## config.mk

```make
export PLATFORM = asap7
export DESIGN_NAME = fifo_read_packer
export DESIGN_NICKNAME = d
export VERILOG_FILES = /design/src/rtl/fifo_read_pkg.sv /design/src/rtl/fifo_read_out_reg.sv /design/src/rtl/fifo_read_packer.sv
export SDC_FILE = /design/constraint.sdc
export NUM_CORES = 1
export LEC_CHECK = 0
export BUFFER_PORTS_ARGS = -buffer_cell BUFx4_ASAP7_75t_R
export CELL_PAD_IN_SITES_DETAIL_PLACEMENT = 1
export CELL_PAD_IN_SITES_GLOBAL_PLACEMENT = 1
export CORE_ASPECT_RATIO = 0.75
export CORE_UTILIZATION = 30
export CORNER = TC
export CTS_CLUSTER_SIZE = 40
export DETAILED_ROUTE_END_ITERATION = 6
export PLACE_DENSITY_LB_ADDON = 0.3
export SLEW_MARGIN = 20
export SYNTH_ARGS = -nofsm -noshare
export SYNTH_HDL_FRONTEND = slang
export SYNTH_SLANG_ARGS = --single-unit
```

## constraint.sdc

```tcl
# times in ps, capacitances in fF
create_clock -name rclk -period 500 [get_ports rclk]
set_clock_uncertainty 20 [all_clocks]
set_input_delay 75 -clock rclk [delete_from_list [all_inputs] [get_ports rclk]]
set_output_delay 75 -clock rclk [all_outputs]
set_load 5 [all_outputs]
```

## src/rtl/fifo_read_pkg.sv

```systemverilog
// Shared types and defaults for the asynchronous-FIFO read-side packer.
package fifo_read_pkg;

    typedef enum logic {
        FILL = 1'b0,
        LOAD = 1'b1
    } fill_st_t;

    localparam int DW_DEF   = 2;
    localparam int PACK_DEF = 4;

    // Width needed to hold a fill count in the range 0..pack.
    function automatic int cnt_width(input int pack);
        return $clog2(pack + 1);
    endfunction

endpackage

```

## src/rtl/fifo_read_out_reg.sv

```systemverilog
// Valid/ready holding register for the packed output word.
module fifo_read_out_reg
    import fifo_read_pkg::*;
#(
    parameter int OW = DW_DEF * PACK_DEF
) (
    input  logic          clk_i,
    input  logic          rst_i,
    input  logic          load_i,
    input  logic [OW-1:0] data_i,
    input  logic          ready_i,
    output logic          valid_o,
    output logic [OW-1:0] data_o
);

    logic          valid_q, valid_d;
    logic [OW-1:0] data_q, data_d;

    // A load wins over a transfer, so a simultaneous transfer+load keeps valid high.
    always_comb begin
        valid_d = valid_q;
        data_d  = data_q;
        if (load_i) begin
            valid_d = 1'b1;
            data_d  = data_i;
        end else if (valid_q && ready_i) begin
            valid_d = 1'b0;
        end
    end

    // Output register with synchronous reset.
    always_ff @(posedge clk_i) begin
        if (rst_i) begin
            valid_q <= 1'b0;
            data_q  <= '0;
        end else begin
            valid_q <= valid_d;
            data_q  <= data_d;
        end
    end

    assign valid_o = valid_q;
    assign data_o  = data_q;

endmodule

```

## src/rtl/fifo_read_packer.sv

```systemverilog
// Pops DW-bit words from the async FIFO read port and packs PACK of them,
// first word in the LSBs, into one OW-bit word on a valid/ready stream.
// Optional build macro FIFO_READ_PACKER_STATS_EN adds pop_cnt/stall_cnt outputs.
module fifo_read_packer
    import fifo_read_pkg::*;
#(
    parameter int DW   = DW_DEF,
    parameter int PACK = PACK_DEF,
    parameter int OW   = DW * PACK
) (
    input  logic          rclk,
    input  logic          rrst,
    input  logic          rempty,
    input  logic [DW-1:0] rdata,
    output logic          rd,
    output logic          m_valid,
    output logic [OW-1:0] m_data,
    input  logic          m_ready
`ifdef FIFO_READ_PACKER_STATS_EN
    ,
    output logic [15:0]   pop_cnt,
    output logic [15:0]   stall_cnt
`endif
);

    localparam int             CW        = cnt_width(PACK);
    localparam logic [CW-1:0]  FULL_CNT  = CW'(PACK);
    localparam logic [CW:0]    PACK_WIDE = (CW + 1)'(PACK);

    fill_st_t      state_q, state_d;
    logic [OW-1:0] acc_q, acc_d;
    logic [CW-1:0] acc_cnt_q, acc_cnt_d;
    logic          pend_q, pend_d;
    logic          load;
    logic [CW:0]   in_use;

    // Words already stored plus the one in flight must never exceed PACK.
    assign in_use = {1'b0, acc_cnt_q} + {{CW{1'b0}}, pend_q};
    assign rd     = !rrst && !rempty && (in_use < PACK_WIDE);

    // Next-state: capture the in-flight word, then hand the full accumulator to the output slot.
    always_comb begin
        state_d   = state_q;
        acc_d     = acc_q;
        acc_cnt_d = acc_cnt_q;
        pend_d    = rd;
        load      = 1'b0;
        if (pend_q) begin
            for (int unsigned i = 0; i < PACK; i++) begin
                if (acc_cnt_q == CW'(i)) begin
                    acc_d[i*DW +: DW] = rdata;
                end
            end
            acc_cnt_d = acc_cnt_q + CW'(1);
        end
        case (state_q)
            FILL: begin
                if (acc_cnt_d == FULL_CNT) begin
                    state_d = LOAD;
                end
            end
            LOAD: begin
                if (!m_valid || m_ready) begin
                    load      = 1'b1;
                    acc_cnt_d = '0;
                    state_d   = FILL;
                end
            end
            default: state_d = FILL;
        endcase
    end

    // State registers; reset also discards any pop still in flight.
    always_ff @(posedge rclk) begin
        if (rrst) begin
            state_q   <= FILL;
            acc_q     <= '0;
            acc_cnt_q <= '0;
            pend_q    <= 1'b0;
        end else begin
            state_q   <= state_d;
            acc_q     <= acc_d;
            acc_cnt_q <= acc_cnt_d;
            pend_q    <= pend_d;
        end
    end

    fifo_read_out_reg #(.OW(OW)) u_out_reg (
        .clk_i   (rclk),
        .rst_i   (rrst),
        .load_i  (load),
        .data_i  (acc_q),
        .ready_i (m_ready),
        .valid_o (m_valid),
        .data_o  (m_data)
    );

`ifdef FIFO_READ_PACKER_STATS_EN
    logic [15:0] pop_cnt_q, pop_cnt_d;
    logic [15:0] stall_cnt_q, stall_cnt_d;

    // Pop counter wraps; stall counter saturates at all-ones.
    always_comb begin
        pop_cnt_d   = pop_cnt_q;
        stall_cnt_d = stall_cnt_q;
        if (rd) begin
            pop_cnt_d = pop_cnt_q + 16'd1;
        end
        if (m_valid && !m_ready && (stall_cnt_q != 16'hFFFF)) begin
            stall_cnt_d = stall_cnt_q + 16'd1;
        end
    end

    // Statistics registers.
    always_ff @(posedge rclk) begin
        if (rrst) begin
            pop_cnt_q   <= '0;
            stall_cnt_q <= '0;
        end else begin
            pop_cnt_q   <= pop_cnt_d;
            stall_cnt_q <= stall_cnt_d;
        end
    end

    assign pop_cnt   = pop_cnt_q;
    assign stall_cnt = stall_cnt_q;
`endif

endmodule
```

## asap7_excerpts/config.mk

```make
# From asap7/config.mk (excerpt)
# The design's config.mk overrides what is set with ?=.
export DONT_USE_CELLS          = *x1p*_ASAP7* *xp*_ASAP7*
export DONT_USE_CELLS          += SDF* ICG*
export IO_PLACER_H             ?= M4
export IO_PLACER_V             ?= M5
export PLACE_DENSITY ?= 0.60
export MIN_ROUTING_LAYER       ?= M2
export MIN_CLK_ROUTING_LAYER   ?= M4
export MAX_ROUTING_LAYER       ?= M7
```

## asap7_excerpts/tech.lef

```lef
# From asap7/lef/asap7_tech_1x_201209.lef (excerpt)
LAYER M1
  TYPE ROUTING ;
  DIRECTION VERTICAL ;
  PITCH 0.036 ;
  WIDTH 0.018 ;
END M1
LAYER M2
  TYPE ROUTING ;
  DIRECTION HORIZONTAL ;
  WIDTH 0.018 ;
  PITCH 0.045 0.036 ;
END M2
LAYER M3
  TYPE ROUTING ;
  DIRECTION VERTICAL ;
  PITCH 0.036 ;
  WIDTH 0.018 ;
END M3
LAYER M4
  TYPE ROUTING ;
  DIRECTION HORIZONTAL ;
  PITCH 0.048 ;
  WIDTH 0.024 ;
END M4
LAYER M5
  TYPE ROUTING ;
  DIRECTION VERTICAL ;
  PITCH 0.048 ;
  WIDTH 0.024 ;
END M5
LAYER M6
  TYPE ROUTING ;
  DIRECTION HORIZONTAL ;
  PITCH 0.064 ;
  WIDTH 0.032 ;
END M6
LAYER M7
  TYPE ROUTING ;
  DIRECTION VERTICAL ;
  PITCH 0.064 ;
  WIDTH 0.032 ;
  TYPE ROUTING ;
  DIRECTION VERTICAL ;
END M7
# From asap7/lef/asap7sc7p5t_28_R_1x_220121a.lef (excerpt)
SITE asap7sc7p5t
  CLASS CORE ;
  SIZE 0.054 BY 0.270 ;
END asap7sc7p5t
```

## asap7_excerpts/setRC.tcl

```tcl
# From asap7/setRC.tcl (excerpt)
# kohm/um and fF/um, for estimates until the routed wires are extracted.
set_layer_rc -layer M2 -resistance 4.62311E-02 -capacitance 1.84542E-01
set_layer_rc -layer M3 -resistance 3.63251E-02 -capacitance 1.53955E-01
set_layer_rc -layer M4 -resistance 2.03083E-02 -capacitance 1.89434E-01
set_layer_rc -layer M5 -resistance 1.93005E-02 -capacitance 1.71593E-01
set_layer_rc -layer M6 -resistance 1.18619E-02 -capacitance 1.76146E-01
set_layer_rc -layer M7 -resistance 1.25311E-02 -capacitance 1.47030E-01
set_wire_rc -signal -resistance 3.23151E-02 -capacitance 1.73323E-01
set_wire_rc -clock -resistance 5.13971E-02 -capacitance 1.44549E-01
```

## asap7_excerpts/cells.lib

```liberty
/* An excerpt, not the whole library; the values are those that the flow read. Cells: for some kinds
   of gate, the type with the most instances after synthesis. It also covers part of the worst setup
   path after synthesis. Some of that path's arcs have their delay table, with only the index points
   near the path's slews and loads. The other tables are samples, cut to their first index points.
   All files have the units and conditions of the first. Other cells, attributes and tables are
   omitted. */
/* asap7/lib/NLDM/asap7sc7p5t_INVBUF_RVT_TT_nldm_220122.lib.gz */
library (asap7sc7p5t_INVBUF_RVT_TT_nldm_211120) {
  delay_model : table_lookup;
  capacitive_load_unit (1,ff);
  leakage_power_unit : "1pW";
  time_unit : "1ps";
  voltage_unit : "1V";
  input_threshold_pct_fall : 50;
  input_threshold_pct_rise : 50;
  nom_temperature : 25;
  nom_voltage : 0.7;
  output_threshold_pct_fall : 50;
  output_threshold_pct_rise : 50;
  slew_lower_threshold_pct_fall : 10;
  slew_lower_threshold_pct_rise : 10;
  slew_upper_threshold_pct_fall : 90;
  slew_upper_threshold_pct_rise : 90;
  operating_conditions (PVT_0P7V_25C) {
    process : 1;
    temperature : 25;
    voltage : 0.7;
  }
  lu_table_template (delay_template_7x7_x1) {
    variable_1 : input_net_transition;
    variable_2 : total_output_net_capacitance;
  }
  cell (BUFx2_ASAP7_75t_R) {
    area : 0.0729;
    pin (Y) {
      direction : output;
      function : "A";
      timing () {
        related_pin : "A";
        timing_sense : positive_unate;
        timing_type : combinational;
        cell_rise (delay_template_7x7_x1) {
          index_1 ("10, 20");
          index_2 ("2.88, 5.76");
          values ( \
            "22.2233, 28.3809", \
            "25.515, 31.5351" \
          );
        }
      }
    }
    pin (A) {
      direction : input;
      capacitance : 0.534279;
    }
  }
  cell (BUFx6f_ASAP7_75t_R) {
    area : 0.1458;
    leakage_power () {
      value : 409.272;
    }
    pin (Y) {
      direction : output;
      function : "A";
    }
    pin (A) {
      direction : input;
      capacitance : 1.20287;
    }
  }
  cell (INVx1_ASAP7_75t_R) {
    area : 0.04374;
    leakage_power () {
      value : 51.1588;
    }
    pin (Y) {
      direction : output;
      function : "!A";
      timing () {
        related_pin : "A";
        timing_sense : negative_unate;
        timing_type : combinational;
        cell_rise (delay_template_7x7_x1) {
          index_1 ("5, 10, 20");
          index_2 ("0.72, 1.44");
          values ( \
            "6.90715, 9.84125", \
            "8.69936, 11.6159", \
            "11.5932, 15.2686" \
          );
        }
      }
    }
    pin (A) {
      direction : input;
      capacitance : 0.619928;
    }
  }
}
/* asap7/lib/NLDM/asap7sc7p5t_OA_RVT_TT_nldm_211120.lib.gz */
library (asap7sc7p5t_OA_RVT_TT_nldm_211120) {
  power_lut_template (power_template_7x7_x1) {
    variable_1 : input_transition_time;
    variable_2 : total_output_net_capacitance;
  }
  cell (OA211x2_ASAP7_75t_R) {
    area : 0.11664;
    leakage_power () {
      value : 158.446;
    }
    pin (Y) {
      direction : output;
      function : "(A1 * B * C) + (A2 * B * C)";
      internal_power () {
        related_pin : "C";
        when : "(!A1 * A2 * B)";
        rise_power (power_template_7x7_x1) {
          index_1 ("5, 10, 20");
          index_2 ("1.44, 2.88, 5.76");
          values ( \
            "0.182451, 0.188444, 0.196101", \
            "0.18054, 0.186668, 0.194851", \
            "0.179179, 0.184837, 0.192528" \
          );
        }
      }
    }
    pin (A1) {
      direction : input;
      capacitance : 0.488092;
    }
    pin (A2) {
      direction : input;
      capacitance : 0.516908;
    }
    pin (B) {
      direction : input;
      capacitance : 0.393812;
    }
    pin (C) {
      direction : input;
      capacitance : 0.404454;
    }
  }
}
/* asap7/lib/NLDM/asap7sc7p5t_SEQ_RVT_TT_nldm_220123.lib */
library (asap7sc7p5t_SEQ_RVT_TT_nldm_220123) {
  power_lut_template (passive_power_template_7x1) {
    variable_1 : input_transition_time;
  }
  cell (DFFHQNx1_ASAP7_75t_R) {
    area : 0.2916;
    leakage_power () {
      value : 229.737;
    }
    pin (QN) {
      direction : output;
      function : "IQN";
    }
    pin (CLK) {
      direction : input;
      capacitance : 0.474736;
      internal_power () {
        when : "(!D * !QN)";
        fall_power (passive_power_template_7x1) {
          index_1 ("5, 10");
          values ( \
            "0.573837, 0.570405" \
          );
        }
      }
    }
    pin (D) {
      direction : input;
      capacitance : 0.558822;
    }
    ff (IQN,IQNN) {
      clocked_on : "CLK";
      next_state : "!D";
    }
  }
}
/* asap7/lib/NLDM/asap7sc7p5t_SIMPLE_RVT_TT_nldm_211120.lib.gz */
library (asap7sc7p5t_SIMPLE_RVT_TT_nldm_211120) {
  lu_table_template (delay_template_7x7_x1) {
    variable_1 : input_net_transition;
    variable_2 : total_output_net_capacitance;
  }
  cell (AND4x1_ASAP7_75t_R) {
    area : 0.10206;
    pin (Y) {
      direction : output;
      function : "(A * B * C * D)";
      timing () {
        related_pin : "C";
        timing_sense : positive_unate;
        timing_type : combinational;
        cell_rise (delay_template_7x7_x1) {
          index_1 ("10, 20, 40");
          index_2 ("1.44, 2.88, 5.76, 11.52");
          values ( \
            "34.2981, 41.2794, 53.57, 76.6978", \
            "36.1195, 43.0939, 55.3747, 78.5189", \
            "39.5005, 46.5106, 58.8373, 81.9957" \
          );
        }
      }
    }
    pin (A) {
      direction : input;
      capacitance : 0.59462;
    }
    pin (B) {
      direction : input;
      capacitance : 0.552521;
    }
    pin (C) {
      direction : input;
      capacitance : 0.549304;
    }
    pin (D) {
      direction : input;
      capacitance : 0.567779;
    }
  }
  cell (OR3x1_ASAP7_75t_R) {
    area : 0.08748;
    leakage_power () {
      value : 98.7865;
    }
    pin (Y) {
      direction : output;
      function : "(A) + (B) + (C)";
    }
    pin (A) {
      direction : input;
      capacitance : 0.591509;
    }
    pin (B) {
      direction : input;
      capacitance : 0.553062;
    }
    pin (C) {
      direction : input;
      capacitance : 0.553348;
    }
  }
}
```

### Word-level counts from Yosys, hierarchy flattened

Cells that the tools add are included.

* register bits: 22
* latch bits: 0
* memory bits (writable): 0
* bits in read-only memories: 0
* input bits: 6
* output and inout bits: 10
* memories: 0

* add/sub/neg operators: 2
* multipliers: 0
* divide/modulo/power cells: 0
* order comparisons: 1
* equal/unequal tests: 4
* shift operators: 0
* muxes and demuxes: 10
* bitwise logic cells: 1
* reduce and logical (&&, ||, !) cells: 13

Operators with widths (number)
* 3-bit two-way mux: 3
* 2-bit AND reduction: 4
* 3-bit by 2-bit equality test with 1-bit output (second input constant): 2
* 1-bit two-way mux: 6
* 3-bit by 1-bit adder with 4-bit output: 1
* 4-bit by 3-bit less-than comparator with 1-bit output (second input constant): 1
* 3-bit by 1-bit adder with 3-bit output (second input constant): 1
* 3-bit by 1-bit equality test with 1-bit output (second input constant): 1
* 3-bit equality test (second input constant): 1
* 1-bit logical AND: 3
* 1-bit zero test: 3
* 3-bit zero test: 1
* 1-bit one-hot mux with 2 select lines: 1
* 2-bit nonzero test: 1
* 1-bit logical OR: 1
* 1-bit inverter: 1

### Longest topological paths before layout

* depth in word-level cells: 5
* mapped depth: 4
* depth with buffers taken out: 3

### Modules after synthesis

Synthesis repeated with hierarchy kept, for this count alone.

* cell total of the unflattened synthesis: 114
* area total of the unflattened synthesis: 14.405 sq um

Modules (own cells, without submodules)
* fifo_read_packer: instances 1, cells an instance 68, area an instance 8.733 sq um
* fifo_read_out_reg: instances 1, cells an instance 46, area an instance 5.672 sq um

### Least setup slack after synthesis

OpenSTA, ideal clock, no wires.

* kind: input to output
* start point: in rrst
* end point: out rd
* arrival time: 160.3 ps
* path slack: 244.7 ps
* stages: 3
* path buffers: 1
* path through: INVx1 BUFx2 AND4x1

* word-level cells in the longest chain between the ends: 3

Ends and longest elaborated chain
* from (decl): line fifo_read_packer.sv:12 `input logic rrst,`
* 1-bit zero test: line fifo_read_packer.sv:39 `assign rd = !rrst && !rempty && (in_use < PACK_WIDE);`
* 1-bit logical AND (2 in series): line fifo_read_packer.sv:39
* to (decl): line fifo_read_packer.sv:15 `output logic rd,`

No other way between the ends.

### Final worst setup path

* start point: reg acc_cnt_q[0]
* end point: out rd

* word-level cells in the longest chain between the ends: 3

Ends and longest elaborated chain
* from (decl): line fifo_read_packer.sv:32 `logic [CW-1:0] acc_cnt_q, acc_cnt_d;`
* from (signal assigned): line fifo_read_packer.sv:83 `acc_cnt_q <= acc_cnt_d;`
* 3-bit by 1-bit adder with 4-bit output: line fifo_read_packer.sv:38 `assign in_use = {1'b0, acc_cnt_q} + {{CW{1'b0}}, pend_q};`
* 4-bit by 3-bit less-than comparator with 1-bit output: line fifo_read_packer.sv:39
* 1-bit logical AND: line fifo_read_packer.sv:39

No other way between the ends.

### The excerpt's cells in the synthesized netlist

Instances and area
* DFFHQNx1: number 22, area of all instances 6.415 sq um
* INVx1: number 21, area of all instances 0.919 sq um
* OA211x2: number 15, area of all instances 1.750 sq um
* OR3x1: number 9, area of all instances 0.787 sq um
* BUFx6f: number 3, area of all instances 0.437 sq um
* AND4x1: number 3, area of all instances 0.306 sq um
* BUFx2: number 3, area of all instances 0.219 sq um
* types not in the excerpt (20): number 32, area of all instances 3.587 sq um
* total: number 108, area of all instances 14.420 sq um

### Cell delays on the worst setup path before layout

OpenSTA, ideal clock, no wires.

* kind: input to output
* arrival at the input port: 75.0 ps

Arcs
* INVx1: timing arc A->Y, edge in and out fall->rise, slew at the input 0.0 ps, load 1.07 fF, arc delay 6.5 ps, arrival at the output 81.5 ps
* BUFx2: timing arc A->Y, edge in and out rise->rise, slew at the input 10.9 ps, load 4.50 fF, arc delay 26.0 ps, arrival at the output 107.5 ps
* AND4x1: timing arc C->Y, edge in and out rise->rise, slew at the input 23.6 ps, load 5.00 fF, arc delay 52.8 ps, arrival at the output 160.3 ps

* arrival time: 160.3 ps
* data required time: 405.0 ps
* path slack: 244.7 ps

==> results.toml <==
[critical_path]
cp-end-kind = "output pin"
cp-start-kind = "flip-flop"
rrSetupSlack_ps = 257
slowest_delay_ps = 94
worstPathCellList = "OR3x1 -> AND4x1 -> BUFx4"
arrival_ps = 243
critPathKind = "flip-flop to output pin"
crit_required_ps = 405
crit_slowest_cell = "DFFHQNx1"
regToRegStartpoint = "acc_cnt_q[2]"
crit_fanout = 9
reg2reg_depth = 3
startpoint = "acc_cnt_q[0]"

[drt]
vias = 925
dr_wl_m3_um = 111
viasPerCell = 5.781
drc = 0
drtPass1Iterations = 2
antenna_left = 0
wl_m4_um = 17
top_layer = "M5"
wl_m2_um = 108
initialDrtViolationCount = 24
wl_per_cell_um = 1.544
routed_wl_um = 247

[yosys]
ys_top_cells_by_area = "DFFHQNx1 (44%), OA211x2 (12%), INVx1 (6.4%)"
syn_area_um2 = 14.42
yosysSeqAreaShare = 0.4449
async_reset_ff_frac = 0
syn_nets = 114
synth_area_per_cell_um2 = 0.1335
syn_inst = 108
synth_cell_types = 27
yosysMostFrequentCell = "DFFHQNx1"
ys_dominant_reg_cell = "DFFHQNx1"
synth_top_area_share = 0.4449
synth_common_cells = "DFFHQNx1 (22), INVx1 (21), OA211x2 (15), OR3x1 (9), OR5x1 (4)"
ys_warn_count = 1
synth_seq_cells = 22
yosys.area.top_type = "DFFHQNx1"

[final_layout]
area_growth_pct = 14.66
drive_gt1_frac = 0.3983
antenna_cells = 0
nets = 126
stdcell_area_um2 = 16.53
finalNonFillerCells = 160

[place]
dp_hpwl_um = 185.5
dp_cells = 157
dpl_cell_area_um2 = 16.32
gp_congestion = 0.4738
dp_slack_ps = 176.6
io_buffers = 15

[hold_path]
hold_path_startpoint = "rrst"
hold_path_depth = 2
hold_path_class = "primary input to flip-flop"

[cts]
cts_tree = "built"
numCtsBuffers = 3
cts_resized = 0
clock_latency_ps = 47
postCtsSetupBuffers = 0
clk_pin_slew_ps = 35
htree_levels = 1
clockRootBuffer = "BUFx2"
ctsHoldBuffers = 0
cts.sinks = 22
cts_buffer_depth = 2

[grt]
grt_overflow = 0
grt_pass1_vias = 945
grtUsageTotal = 0.04040
grt_pass1_wl_um = 408
grt_max_degree = 21

[power_and_ir_drop]
leakagePower_nw = 15.80
total_power_uw = 83.65
powerDensity_nw_per_um2 = 5059
peakVddDrop_uv = 1091

[sta]
fmax_mhz = 2959
rsz0062_at_grt = "no"
setup_ws_ps = 162.1
hold_viol = 0
fin_crit_ps = 337.9
worst_pin_slew_ps = 110.9
slew_headroom = 0.6536
maxSlewViolCount = 0
setup_viol = 0
fin_crit_sh = 0.6758
fin_tns_setup_ps = 0

[run_status]
status = "finished clean"

[floorplan]
ios = 16
chipHeight_um = 8.004
chipWidth_um = 10.01
dieArea_um2 = 80.08
start_util = 0.3204
rows = 21
core_um2 = 45.01

[flow_run]
drv_cap = 0
where the power goes:
group          leakage (nW)  internal (mW)  switching [mW]
Clock                 0.205        0.00629          0.0145
Sequential             4.84         0.0533         0.00182
Combinational          10.8        0.00408         0.00363
through the flow:
| stage | util | hold slack [ps] |
|---|---|---|
| 3_5_place_dp | 0.3625 | 53.99 |
| 6_report | 0.3673 | 19.34 |
| 4_1_cts | 0.3673 | 17.27 |
| 3_3_place_gp | 0.3625 | 52.42 |
| 5_1_grt | 0.3673 | 15.40 |
| 2_1_floorplan | - | 49.50 |
final cells by class:
cell class                 instances  area, um^2
fill                             269       28.47
clock buffer                       3      0.2187
inverter                          24       1.181
multi-input combinational         54       5.963
tap                               42       1.225
sequential                        22       6.415
timing repair buffer              15       1.531
worst paths after layout:
| check | to |
|---|---|
| max | rd |
| min | state_q |
| max reg2reg | acc_q[2] |
| min reg2reg | acc_q[7] |
cells in the final DEF (no fill, tap or decap), types with 2 or more instances in the layout:
master,Yosys,routed
AND4x2,3,3
INVx1,21,21
OA211x2,15,15
BUFx4,0,15
AO21x1,3,3
BUFx2,3,3
OR3x1,9,9
OR4x1,2,2
OR5x1,4,4
DFFHQNx1,22,22
OA21x2,2,2
AND2x2,2,2
NOR2x1,3,3
AND4x1,3,3
sequential cells by signal (all words and copies together) (netlist names):
| name | count |
|---|---|
| state_q | 1 |
| acc_q | 8 |
| u_out_reg.valid_o | 1 |
| pend_q | 1 |
| acc_cnt_q | 3 |
| u_out_reg.data_o | 8 |
cell families after synthesis:
kind of cell	Yosys count	synth area share
xor gates and xnor gates	2	0.02224
buffers and inverters	32	0.1416
DFF	22	0.4449
AOI/OAI and AO/OA	22	0.1810
and+or+nand+nor	30	0.2103
worst max-delay path, delay by kind of cell, from the launching register on:
kind / cells / cell delay, ps
DFF: 1 / 94
and+or+nand+nor: 2 / 71
buffers and inverters: 1 / 30
layer usage:
metal,global-route usage,vias to the layer above
M1,-,390
M2,0.07945,487
M3,0.07814,36
M4,0.02442,12
M5,0.01624,0
M6,0,0
M7,0,-
No activity file was read; power rests on OpenSTA's default activity.
